File: config.mk
export PLATFORM = asap7
export DESIGN_NAME = id_slot_alloc_flat
export DESIGN_NICKNAME = d
export VERILOG_FILES = /design/src/rtl/id_slot_alloc_if.sv /design/src/rtl/id_slot_alloc.sv /design/src/flat_wrapper.sv
export SDC_FILE = /design/constraint.sdc
export NUM_CORES = 1
export LEC_CHECK = 0
export BUFFER_PORTS_ARGS = -buffer_cell BUFx4_ASAP7_75t_R
export CAP_MARGIN = 10
export CELL_PAD_IN_SITES_DETAIL_PLACEMENT = 0
export CELL_PAD_IN_SITES_GLOBAL_PLACEMENT = 1
export CORE_MARGIN = 1.2
export CORE_UTILIZATION = 47
export CORNER = TC
export DETAILED_ROUTE_END_ITERATION = 10
export PLACE_DENSITY = 0.91
export SYNTH_ARGS = -nofsm -noshare
export SYNTH_HDL_FRONTEND = slang
export SYNTH_SLANG_ARGS = --single-unit
File: constraint.sdc
# times in ps, capacitances in fF
create_clock -name clk_i -period 1680 [get_ports clk_i]
set_input_delay 168 -clock clk_i [delete_from_list [all_inputs] [get_ports clk_i]]
set_output_delay 168 -clock clk_i [all_outputs]
set_load 0.5 [all_outputs]
File: src/rtl/id_slot_alloc_if.sv
// Allocation, release and status bundle between issue logic and the ID slot allocator.
// Latency: none (wires only).
// Backpressure: alloc_ready_o gates allocation; releases are never backpressured.
interface id_slot_alloc_if #(
    parameter int IdCapacity = 16,
    parameter int NumRel     = 2
);
    localparam int IdxW = $clog2(IdCapacity);
    localparam int CntW = $clog2(IdCapacity + 1);

    logic                           flush_i;
    logic                           alloc_valid_i;
    logic                           alloc_ready_o;
    logic [IdxW-1:0]                alloc_idx_o;
    logic [NumRel-1:0]              rel_valid_i;
    logic [NumRel-1:0][IdxW-1:0]    rel_idx_i;
    logic [IdCapacity-1:0]          free_o;
    logic [CntW-1:0]                used_cnt_o;
    logic                           full_o;
    logic                           empty_o;
    logic                           err_o;

    // Issue logic / tracking table side
    modport master (
        output flush_i, alloc_valid_i, rel_valid_i, rel_idx_i,
        input  alloc_ready_o, alloc_idx_o, free_o, used_cnt_o, full_o, empty_o, err_o
    );

    // Allocator side
    modport slave (
        input  flush_i, alloc_valid_i, rel_valid_i, rel_idx_i,
        output alloc_ready_o, alloc_idx_o, free_o, used_cnt_o, full_o, empty_o, err_o
    );
endinterface

File: src/rtl/id_slot_alloc.sv
// Free/busy bitmap allocator: grants the lowest free slot, reclaims slots from NumRel release ports.
// Latency: grant visible combinationally from registered state; bitmap/count/status update 1 cycle after handshake.
// Backpressure: alloc_ready_o low when no slot is free or flush is active; releases always accepted.
module id_slot_alloc #(
    parameter  int IdCapacity = 16,
    parameter  int NumRel     = 2,
    localparam int IdxW       = $clog2(IdCapacity),
    localparam int CntW       = $clog2(IdCapacity + 1)
) (
    input  logic                clk_i,
    input  logic                rst_ni,
    id_slot_alloc_if.slave      bus
);

    logic [IdCapacity-1:0] free_q;
    logic [IdCapacity-1:0] free_d;
    logic [CntW-1:0]       cnt_q;
    logic [CntW-1:0]       cnt_d;
    logic                  err_q;

    logic [IdxW-1:0]       grant_idx;
    logic                  alloc_ready;
    logic                  alloc_fire;
    logic [IdCapacity-1:0] alloc_onehot;
    logic [IdCapacity-1:0] rel_mask;
    logic                  rel_err;
    logic [CntW-1:0]       rel_cnt;

    // Lowest free slot; scanning downwards lets the lowest index win.
    always_comb begin
        grant_idx = '0;
        for (int i = IdCapacity - 1; i >= 0; i--) begin
            if (free_q[i]) grant_idx = IdxW'(i);
        end
    end

    // Flush blocks grants so a slot is never handed out while the table is being cleared.
    assign alloc_ready = (|free_q) && !bus.flush_i;
    assign alloc_fire  = bus.alloc_valid_i && alloc_ready;

    // One-hot of the slot being taken this cycle.
    always_comb begin
        alloc_onehot = '0;
        for (int s = 0; s < IdCapacity; s++) begin
            alloc_onehot[s] = alloc_fire && (grant_idx == IdxW'(s));
        end
    end

    // Release decode: OR-ing into a mask merges duplicate releases of one busy slot;
    // out-of-range indices match no slot and releases of free slots are dropped, both flagged.
    always_comb begin
        logic in_range;
        rel_mask = '0;
        rel_err  = 1'b0;
        in_range = 1'b0;
        for (int p = 0; p < NumRel; p++) begin
            in_range = 1'b0;
            if (bus.rel_valid_i[p]) begin
                for (int s = 0; s < IdCapacity; s++) begin
                    if (bus.rel_idx_i[p] == IdxW'(s)) begin
                        in_range = 1'b1;
                        if (free_q[s]) rel_err     = 1'b1;
                        else           rel_mask[s] = 1'b1;
                    end
                end
                if (!in_range) rel_err = 1'b1;
            end
        end
    end

    // Number of distinct slots legally released this cycle.
    always_comb begin
        rel_cnt = '0;
        for (int s = 0; s < IdCapacity; s++) begin
            rel_cnt = rel_cnt + CntW'(rel_mask[s]);
        end
    end

    // Next bitmap and count. Release and allocation masks are disjoint (busy vs free slots),
    // so the order of applying them does not matter; flush overrides both.
    always_comb begin
        free_d = (free_q | rel_mask) & ~alloc_onehot;
        cnt_d  = cnt_q + CntW'(alloc_fire) - rel_cnt;
        if (bus.flush_i) begin
            free_d = '1;
            cnt_d  = '0;
        end
    end

    // State registers; error flag is sticky until reset and ignores flush cycles.
    always_ff @(posedge clk_i or negedge rst_ni) begin
        if (!rst_ni) begin
            free_q <= '1;
            cnt_q  <= '0;
            err_q  <= 1'b0;
        end else begin
            free_q <= free_d;
            cnt_q  <= cnt_d;
            err_q  <= err_q | (rel_err & !bus.flush_i);
        end
    end

    assign bus.alloc_ready_o = alloc_ready;
    assign bus.alloc_idx_o   = grant_idx;
    assign bus.free_o        = free_q;
    assign bus.used_cnt_o    = cnt_q;
    assign bus.full_o        = (cnt_q == CntW'(IdCapacity));
    assign bus.empty_o       = (cnt_q == '0);
    assign bus.err_o         = err_q;

endmodule

File: src/flat_wrapper.sv
// flat-port wrapper written by rule: the top's interface ports become plain ports
module id_slot_alloc_flat 
#(
    parameter  int IdCapacity = 16,
    parameter  int NumRel     = 2,
    localparam int IdxW       = $clog2(IdCapacity),
    localparam int CntW       = $clog2(IdCapacity + 1)
)
  (clk_i, rst_ni, bus_flush_i, bus_alloc_valid_i, bus_rel_valid_i, bus_rel_idx_i, bus_alloc_ready_o, bus_alloc_idx_o, bus_free_o, bus_used_cnt_o, bus_full_o, bus_empty_o, bus_err_o);
  id_slot_alloc_if #(.IdCapacity(IdCapacity), .NumRel(NumRel)) bus_i ();
  input  logic clk_i;
  input  logic rst_ni;
  input wire logic [$bits(bus_i.flush_i)-1:0] bus_flush_i;
  input wire logic [$bits(bus_i.alloc_valid_i)-1:0] bus_alloc_valid_i;
  input wire logic [$bits(bus_i.rel_valid_i)-1:0] bus_rel_valid_i;
  input wire logic [$bits(bus_i.rel_idx_i)-1:0] bus_rel_idx_i;
  output wire logic [$bits(bus_i.alloc_ready_o)-1:0] bus_alloc_ready_o;
  output wire logic [$bits(bus_i.alloc_idx_o)-1:0] bus_alloc_idx_o;
  output wire logic [$bits(bus_i.free_o)-1:0] bus_free_o;
  output wire logic [$bits(bus_i.used_cnt_o)-1:0] bus_used_cnt_o;
  output wire logic [$bits(bus_i.full_o)-1:0] bus_full_o;
  output wire logic [$bits(bus_i.empty_o)-1:0] bus_empty_o;
  output wire logic [$bits(bus_i.err_o)-1:0] bus_err_o;
  assign bus_i.flush_i = bus_flush_i;
  assign bus_i.alloc_valid_i = bus_alloc_valid_i;
  assign bus_i.rel_valid_i = bus_rel_valid_i;
  assign bus_i.rel_idx_i = bus_rel_idx_i;
  assign bus_alloc_ready_o = bus_i.alloc_ready_o;
  assign bus_alloc_idx_o = bus_i.alloc_idx_o;
  assign bus_free_o = bus_i.free_o;
  assign bus_used_cnt_o = bus_i.used_cnt_o;
  assign bus_full_o = bus_i.full_o;
  assign bus_empty_o = bus_i.empty_o;
  assign bus_err_o = bus_i.err_o;
  id_slot_alloc #(.IdCapacity(IdCapacity), .NumRel(NumRel)) u_core (.clk_i(clk_i), .rst_ni(rst_ni), .bus(bus_i));
endmodule
==> results of run 1 <==
sequential cells by signal (all words and copies together), names as in the netlist:
register / flops
u_core.bus.used_cnt_o: 5
u_core.bus.free_o: 16
u_core.bus.err_o: 1
cell usage in the layout, fill, tap and decap left out, types with 5 or more instances in the layout:
master	n
NAND2x1	26
OR4x1	10
OR2x2	5
FAx1	9
AO21x1	20
INVx1	42
TIEHIx1	22
AND2x2	27
NOR2x1	8
OA21x2	20
AO32x1	14
AND3x1	13
BUFx4	42
XNOR2x2	7
DFFASRHQNx1	22
AND4x2	6
OR3x1	37
metrics by stage:
stage | total power [mW] | util, % | worst slack [ps]
2_1_floorplan | 0.0230 | - | 892
5_1_grt | 0.0359 | 56.4 | 866
3_3_place_gp | 0.0261 | 55.9 | 854
6_report | 0.0348 | 56.4 | 889
3_5_place_dp | 0.0261 | 55.9 | 839
4_1_cts | 0.0348 | 56.4 | 892
logic make-up (layout without fill, tap and decap cells):
family / Yosys count / count (layout)
AOI/OAI and AO/OA: 76 / 76
other: 1 / 22
and+or+nand+nor: 143 / 143
DFF: 22 / 22
buffers and inverters: 58 / 88
adders and majority gates: 9 / 9
xor gates and xnor gates: 10 / 10
cells in the mapped netlist (all sizes together):
library cell / number / area [um2]
OR4: 10 / 1.02
OA211: 4 / 0.467
OA31: 1 / 0.219
XNOR2: 8 / 1.30
AO21: 20 / 1.75
AO221: 2 / 0.306
XOR2: 2 / 0.321
NAND3: 1 / 0.160
INV: 42 / 1.84
AO33: 1 / 0.146
NOR2: 9 / 0.846
DFFASRHQN: 22 / 8.34
AND5: 2 / 0.233
OA21: 20 / 2.04
OA33: 4 / 0.583
OR2: 6 / 0.612
NAND2: 26 / 2.27
FA: 9 / 1.84
OAI21: 4 / 0.467
AND3: 14 / 1.24
AOI22: 1 / 0.146
BUF: 16 / 1.47
AND4: 9 / 1.01
OR5: 2 / 0.248
AO31: 1 / 0.233
OAI22: 1 / 0.146
OR3: 37 / 3.24
AOI21: 2 / 0.233
AO32: 14 / 1.63
OA22: 1 / 0.146
TIEHI: 1 / 0.0437
AND2: 27 / 2.36
worst paths after layout:
kind / start / endpoint / slack (ps) / cells past startpoint
max in group asynchronous: rst_ni / u_core.bus.free_o[12] / 1509 / 1
min in group asynchronous: rst_ni / u_core.bus.err_o / 118 / 1
hold / removal: u_core.bus.err_o / u_core.bus.err_o / 66 / 2
setup / recovery: bus_rel_idx_i[2] / u_core.bus.used_cnt_o[4] / 889 / 18
setup reg to reg: u_core.bus.free_o[0] / u_core.bus.used_cnt_o[4] / 1002 / 15
hold reg to reg: u_core.bus.err_o / u_core.bus.err_o / 66 / 2
final cells by class:
type                    count  share of cell area (%)
multi-input cells         238                    58.8
flip-flops and latches     22                    19.4
repair buffers             42                    9.99
well taps                  64                    4.35
inverters                  42                    4.28
tie cells                  22                    2.24
clock buffers               4                   0.918
power by group:
| part | internal [mW] | switching (mW) |
|---|---|---|
| logic | 0.00586 | 0.00633 |
| registers | 0.0128 | 0.000789 |
| clock network | 0.00385 | 0.00518 |
critical path: cells and delay by family:
family / cells / cell delay, ps
adder cells (fa/ha/maj): 4 / 242
buffers and inverters: 3 / 68
XOR/XNOR: 4 / 148
AND/OR/NAND/NOR: 7 / 198
routing by layer:
layer | vias up | track usage, % | part of all wire [%]
M1 | 1191 | - | -
M2 | 1773 | 22.0 | 35
M3 | 308 | 19.6 | 49
M4 | 38 | 1.48 | 12
M5 | 0 | 2.59 | 3.8
M6 | 0 | 0 | 0
M7 | - | 0 | 0
==> results by group, run 1 <==
Routing
  – Vias per inst: 7.63
  – Wirelength, routed: 968 um
  – Wire per inst: 2.23 um
  – DRC violations left: 0
  – DR WL M3: 475 um
  – First-pass DRT Iterations: 5
  – Final ANT Viol Nets: 0
  – DR WL M4: 119 um
  – Wl on M2: 335 um
  – Total number of vias: 3310
  – Detailed router's first-iteration violation count: 169

Die
  – Core footprint: 76.0 um2
  – Starting Density: 48.5%
  – I/O Pins: 43
  – Die area: 127 um2
  – # rows: 32
  – Die X: 11.3 um
  – Die height: 11.3 um

Yosys
  – Synth Instances: 319
  – Post-synthesis adder-cell area fraction: 4.98%
  – Avg Cell Area, Syn: 0.116 um2
  – Sequential area share after synthesis: 22.6%
  – Compound-Gate Fraction of Synth Area: 23.1%
  – Main combinational cell family by area after synthesis: simple AND/OR/NAND/NOR gates
  – Synth warn: 1
  – Xor/xnor share of the synthesized area: 4.39%
  – Synth cell types: 42
  – Post-synthesis simple-gate area fraction: 35.9%
  – Cell area after synthesis: 36.9 um2
  – Synth Register Bits: 22

Clocking
  – Setup repair bufs after CTS: 0
  – # H-tree levels: 1
  – Clock insertion delay at the later pin of the skew report: 51 ps
  – Post_cts resized: 0
  – Clock root cell: BUFx2
  – CTS sink count: 22
  – Clk pin slew, worst setup/hold paths: 42 ps
  – CTS tree: built
  – Max clock buf depth: 2
  – CTS Hold Buffers Added: 0
  – CTS Buf Count: 3

Placed design
  – Port bufs: 42
  – Routability cong.: 0.652
  – DP HPWL: 732 um
  – Placed inst area: 42.5 um2
  – Placed cells: 430

Critical path
  – CP max-delay cell: FAx1
  – Required time of the critical path: 1717 ps
  – WP data arrival: 828 ps
  – Crit start category: input port
  – Most frequent CP cell: FAx1
  – Setup CP Type: input port to flip-flop
  – CP max FO: 17
  – Slowest stage delay, CP: 87 ps
  – Crit. End Element: flip-flop
  – Crit-path cells: BUFx4 -> OR2x2 -> OR4x1 -> NAND2x1 -> AND2x2 -> XNOR2x2 -> FAx1 -> INVx1 -> OR3x1 -> INVx1 -> FAx1 -> XNOR2x2 -> FAx1 -> OR2x6 -> FAx1 -> XOR2x2 -> XNOR2x2 -> AND2x2

Global routing
  – Largest net degree at the start of global routing: 23
  – First-pass GRT wire length: 1530 um
  – Total GRT Usage: 9.45%
  – Remaining Overflow, GRT: 0
  – Vias in the first global route: 3062

Final layout
  – Finished Cell Area: 42.9 um2
  – Fill count: 463
  – Fin cells: 434
  – Nets: 394
  – P&R area growth vs syn: 16.2%
  – Share of layout cells above drive strength 1: 35.1%
  – Multi-input gate area: 25.2 um2
  – Area taken by flip-flops and latches: 8.34 um2
  – Antenna diodes: 0

STA
  – Worst-Margin Slew: 108 ps
  – Final Critical Period: 791 ps
  – Hold Violations, Final: 0
  – Slew HR: 66.4%
  – Final hold slack: 65.6 ps
  – Setup TNS: 0 ps
  – Clock Skew: 5.31 ps
  – F_max: 1260 MHz
  – Fin. max-slew vios: 0
  – Final setup viols: 0
  – Period utilization: 47.1%
  – RSZ-0062 raised after global routing: false

Worst hold path
  – Hold WC Path Type: flip-flop to flip-flop

Power and ir drop
  – Cell Pwr Density: 812 nW/um2
  – Leak: 40.6 nW
  – Peak VDD IR: 0.000240 V

Run
  – Max-cap viol count: 0

Run status
  – Status: finished, final reports clean
Power figures use the tool's default switching activity.
==> run 2: changes to the inputs <==
- CORE_UTILIZATION: 47 -> 45
- PLACE_DENSITY: 0.91 -> 0.87
- clock period: 1680 -> 800 ps (I/O delays scaled with it)
==> results by group, run 2 (synthesis gave the netlist of run 1 again) <==
Clocking
  – # H-tree levels: 1
  – CTS tree: built
  – CTS Buf Count: 3
  – Clock root cell: BUFx2
  – Clk pin slew, worst setup/hold paths: 43 ps
  – Max clock buf depth: 2
  – CTS Hold Buffers Added: 0
  – Setup repair bufs after CTS: 0
  – Clock insertion delay at the later pin of the skew report: 51 ps
  – Post_cts resized: 0
  – CTS sink count: 22

Power and ir drop
  – Seq pwr share: 38.9%
  – Internal: 0.0472 mW
  – Leak: 40.6 nW
  – Comb pwr share: 35.2%
  – Switching Share: 35.4%
  – Cell Pwr Density: 1700 nW/um2
  – Peak VDD IR: 0.000590 V
  – Clock share of power: 25.9%
  – Switching power: 0.0259 mW

Die
  – Starting Density: 47.6%
  – # rows: 32
  – Die X: 11.5 um
  – Die area: 131 um2
  – I/O Pins: 43
  – Core footprint: 77.4 um2
  – Die height: 11.5 um

Run
  – Max-cap viol count: 0

Final layout
  – Nets: 394
  – Antenna diodes: 0
  – Share of layout cells above drive strength 1: 35.1%
  – Fin cells: 434
  – Most frequent cells in the layout: INVx1, BUFx4, OR3x1, AND2x2, NAND2x1
  – P&R area growth vs syn: 16.2%
  – Number of flip-flops in the largest register: 16
  – Finished Core Util: 55.4%
  – Fill count: 486
  – Area taken by flip-flops and latches: 8.34 um2
  – Multi-input gate area: 25.2 um2

Critical path
  – Setup CP Type: input port to flip-flop
  – Worst R2R Setup Slack: 130 ps
  – WP data arrival: 731 ps
  – Required time of the critical path: 837 ps
  – Crit. End Element: flip-flop
  – Crit start category: input port
  – CP max FO: 17

STA
  – Period utilization: 86.7%
  – Setup TNS: 0 ps
  – Final setup viols: 0
  – F_max: 1440 MHz
  – RSZ-0062 raised after global routing: false
  – Worst-Margin Slew: 103 ps
  – Fin. max-slew vios: 0
  – Hold Violations, Final: 0
  – Final Critical Period: 694 ps
  – Clock Skew: 5.93 ps
  – Slew HR: 67.8%

Global routing
  – Remaining Overflow, GRT: 0
  – Total GRT Usage: 8.81%
  – First-pass GRT wire length: 1520 um
  – Largest net degree at the start of global routing: 23
  – Vias in the first global route: 2882

Placed design
  – Port bufs: 42
  – Placed cells: 430
  – Routability cong.: 0.633
  – DP HPWL: 745 um

Routing
  – Wirelength, routed: 978 um
  – First-pass DRT Iterations: 5
  – Detailed router's first-iteration violation count: 157
  – Wire per inst: 2.25 um
  – DRC violations left: 0
  – Final ANT Viol Nets: 0
  – Total number of vias: 3281
  – Vias per inst: 7.56

Run status
  – Status: finished, final reports clean

Worst hold path
  – Hold WC Path Type: input port to asynchronous set/reset pin
-- run 2: cell type report --
| cell class | count | share of cell area [%] |
|---|---|---|
| sequential | 22 | 19.4 |
| inverter | 42 | 4.28 |
| clock buffer | 4 | 0.918 |
| multi-input combinational | 238 | 58.8 |
| timing repair buffer | 42 | 9.99 |
| tie | 22 | 2.24 |
| tap | 64 | 4.35 |
-- run 2: power by group through the flow --
stage                     clock network [mW]  logic, mW  registers, mW
after CTS                             0.0190     0.0256         0.0285
after detailed placement                   0     0.0255         0.0295
after global placement                     0     0.0255         0.0295
after floorplan                            0     0.0200         0.0284
final                                 0.0189     0.0257         0.0284
after global routing                  0.0200     0.0268         0.0286
-- run 2: through the flow --
stage / worst slack, ps / total power, mW / cell area, um2 / hold WS, ps
global placement: 63.6 / 0.0549 / 42.5 / 67.7
finish: 106 / 0.0731 / 42.9 / 28.1
global route: 81.4 / 0.0754 / 42.9 / 27.4
floorplan: 100 / 0.0483 / 37.8 / 53.3
CTS: 106 / 0.0730 / 42.9 / 30.6
detailed placement: 53.3 / 0.0550 / 42.5 / 68.1
-- run 2: path summary, 6_finish.rpt --
kind	from	to	depth (start not counted)
max	bus_rel_idx_i[2]	u_core.bus.used_cnt_o[4]	18
min	rst_ni	u_core.bus.err_o	1
max reg2reg	u_core.bus.free_o[0]	u_core.bus.used_cnt_o[4]	15
min reg2reg	u_core.bus.err_o	u_core.bus.err_o	2
max in group asynchronous	rst_ni	u_core.bus.free_o[9]	1
min in group clk_i	bus_alloc_valid_i	u_core.bus.free_o[0]	3
-- run 2: worst max-delay path, cell delays in order --
cell and delay, ps:
BUFx4 33, OR2x2 30, OR4x1 43, NAND2x1 19
AND2x2 23, XNOR2x2 37, FAx1 83, INVx1 17
OR3x1 21, INVx1 17, FAx1 62, XNOR2x2 49
FAx1 65, OR2x6 42, FAx1 25, XOR2x2 35
XNOR2x2 28, AND2x2 19
-- run 2: metal layers --
layer,GRT usage [%],routed length [um]
M2,21.1,368
M3,18.1,482
M4,1.58,101
M5,1.76,26
M6,0,0
M7,0,0
==> run 3: changes to the inputs <==
- BUFFER_PORTS_ARGS: -buffer_cell BUFx4_ASAP7_75t_R -> unset
- CORE_UTILIZATION: 45 -> 47
- DONT_BUFFER_PORTS: unset -> 1
- PLACE_DENSITY: 0.87 -> 0.84
==> results by group, run 3 (synthesis gave the netlist of run 1 again) <==
STA
  – Worst-Margin Slew: 123 ps
  – Final Critical Period: 676 ps
  – Period utilization: 84.5%
  – Clock Skew: 5.91 ps
  – Fin. max-slew vios: 0
  – Final setup viols: 0
  – F_max: 1480 MHz
  – Hold Violations, Final: 0
  – Setup TNS: 0 ps
  – RSZ-0062 raised after global routing: false
  – Post-route setup slack: 124 ps
  – Slew HR: 61.5%

Die
  – Core footprint: 76.0 um2
  – Starting Density: 48.5%
  – # rows: 32
  – Die height: 11.3 um
  – Die area: 127 um2
  – Die X: 11.3 um
  – I/O Pins: 43

Routing
  – Wire per inst: 2.50 um
  – Wirelength, routed: 981 um
  – DRC violations left: 0
  – DR WL M4: 121 um
  – Top sig layer: M5
  – Total number of vias: 3147
  – Detailed router's first-iteration violation count: 131
  – Final ANT Viol Nets: 0
  – Wl on M2: 346 um
  – First-pass DRT Iterations: 4
  – DR WL M3: 487 um
  – Vias per inst: 8.01

Global routing
  – Total GRT Usage: 9.50%
  – Remaining Overflow, GRT: 0
  – Vias in the first global route: 2808
  – First-pass GRT wire length: 1510 um
  – Largest net degree at the start of global routing: 21

Power and ir drop
  – Internal: 0.0397 mW
  – Peak VDD IR: 0.000452 V
  – Switching power: 0.0217 mW
  – Cell Pwr Density: 1590 nW/um2
  – Leak: 32.6 nW
  – Clock share of power: 22.9%
  – Seq pwr share: 46.3%
  – Design Power: 0.0615 mW
  – Switching Share: 35.4%
  – Comb pwr share: 30.8%

Clocking
  – Clk pin slew, worst setup/hold paths: 40 ps
  – Clock insertion delay at the later pin of the skew report: 50 ps
  – CTS Hold Buffers Added: 1
  – CTS tree: built
  – Setup repair bufs after CTS: 0
  – # H-tree levels: 1
  – CTS Buf Count: 3
  – Max clock buf depth: 2
  – Post_cts resized: 0
  – CTS sink count: 22
  – Clock root cell: BUFx2

Critical path
  – Crit. End Element: flip-flop
  – Most frequent CP cell: FAx1
  – Bufs and invs on worst path: 3
  – Setup CP Type: flip-flop to flip-flop
  – Required time of the critical path: 839 ps
  – CP max-delay cell: DFFASRHQNx1
  – R2r worst-path depth: 15
  – R2R Path End: u_core.bus.used_cnt_o[4]
  – Reg2reg start: u_core.bus.free_o[0]
  – Worst R2R Setup Slack: 124 ps
  – WP data arrival: 715 ps
  – CP max FO: 8
  – Crit start category: flip-flop
  – Top delay family on crit path: adder cells
  – Slowest stage delay, CP: 95 ps
  – Crit-path cells: INVx1 -> AO21x1 -> XNOR2x2 -> FAx1 -> INVx1 -> OR3x1 -> INVx1 -> FAx1 -> XNOR2x2 -> FAx1 -> OR2x6 -> FAx1 -> XOR2x2 -> XNOR2x2 -> AND2x2

Final layout
  – Number of flip-flops in the largest register: 16
  – Nets: 354
  – Antenna diodes: 0
  – P&R area growth vs syn: 4.54%
  – Share of layout cells above drive strength 1: 27.1%
  – Commonest non-fill, non-tap cell in the layout: INVx1
  – Most frequent cells in the layout: INVx1, OR3x1, AND2x2, NAND2x1
  – Finished Cell Area: 38.6 um2

Run status
  – Status: finished, final reports clean

Placed design
  – Port bufs: 0
  – DP HPWL: 745 um
  – Routability cong.: 0.638
  – Placed inst area: 38.2 um2
  – Pre-CTS setup slack: 84.9 ps

Run
  – Max-cap viol count: 0

Worst hold path
  – Hold WC Path Type: input port to asynchronous set/reset pin
-- run 3: cell types whose count changed in the layout (fill, tap and decap cells not counted) --
cell   delta
BUFx4    -42
BUFx2     +2
BUFx8     -1
-- run 3: cell type report --
class | count | area (um2)
timing repair buffer | 2 | 0.146
tie | 22 | 0.962
clock buffer | 3 | 0.219
inverter | 42 | 1.84
sequential | 22 | 8.34
multi-input combinational | 238 | 25.2
fill | 439 | 37.5
tap | 64 | 1.87
-- run 3: how the worst max path moves through the flow --
| stage | from | endpoint | slack [ps] | cells after the start |
|---|---|---|---|---|
| after floorplan | bus_rel_idx_i[7] | u_core.bus.used_cnt_o[4] | 100 | 18 |
| after global placement | bus_rel_idx_i[7] | u_core.bus.used_cnt_o[4] | 98 | 17 |
| after detailed placement | bus_rel_idx_i[7] | u_core.bus.used_cnt_o[4] | 85 | 17 |
| after CTS | u_core.bus.free_o[0] | u_core.bus.used_cnt_o[4] | 123 | 15 |
| after global routing | u_core.bus.free_o[0] | u_core.bus.used_cnt_o[4] | 97 | 15 |
| final | u_core.bus.free_o[0] | u_core.bus.used_cnt_o[4] | 124 | 15 |
-- run 3: metrics by stage --
step / util (%) / cells / hold slack [ps]
2_1_floorplan: - / 340 / 53.3
3_3_place_gp: 50.2 / 388 / 55.5
3_5_place_dp: 50.2 / 388 / 55.3
4_1_cts: 50.6 / 392 / 2.09
5_1_grt: 50.7 / 393 / 8.08
6_report: 50.7 / 393 / 10.8
-- run 3: power by group through the flow --
stage / Sequential [mW] / Combinational (mW) / Clock, mW
2_1_floorplan: 0.0284 / 0.0200 / 0
3_3_place_gp: 0.0294 / 0.0179 / 0
3_5_place_dp: 0.0295 / 0.0178 / 0
4_1_cts: 0.0285 / 0.0188 / 0.0144
5_1_grt: 0.0285 / 0.0200 / 0.0152
6_report: 0.0284 / 0.0189 / 0.0141
-- run 3: per-layer routing --
layer  global-route usage (%)  vias to the layer above
M5                       1.46                        0
M7                          0                        -
M4                       2.86                       27
M6                          0                        0
M2                       21.6                     1756
M1                          -                     1112
M3                       19.9                      252
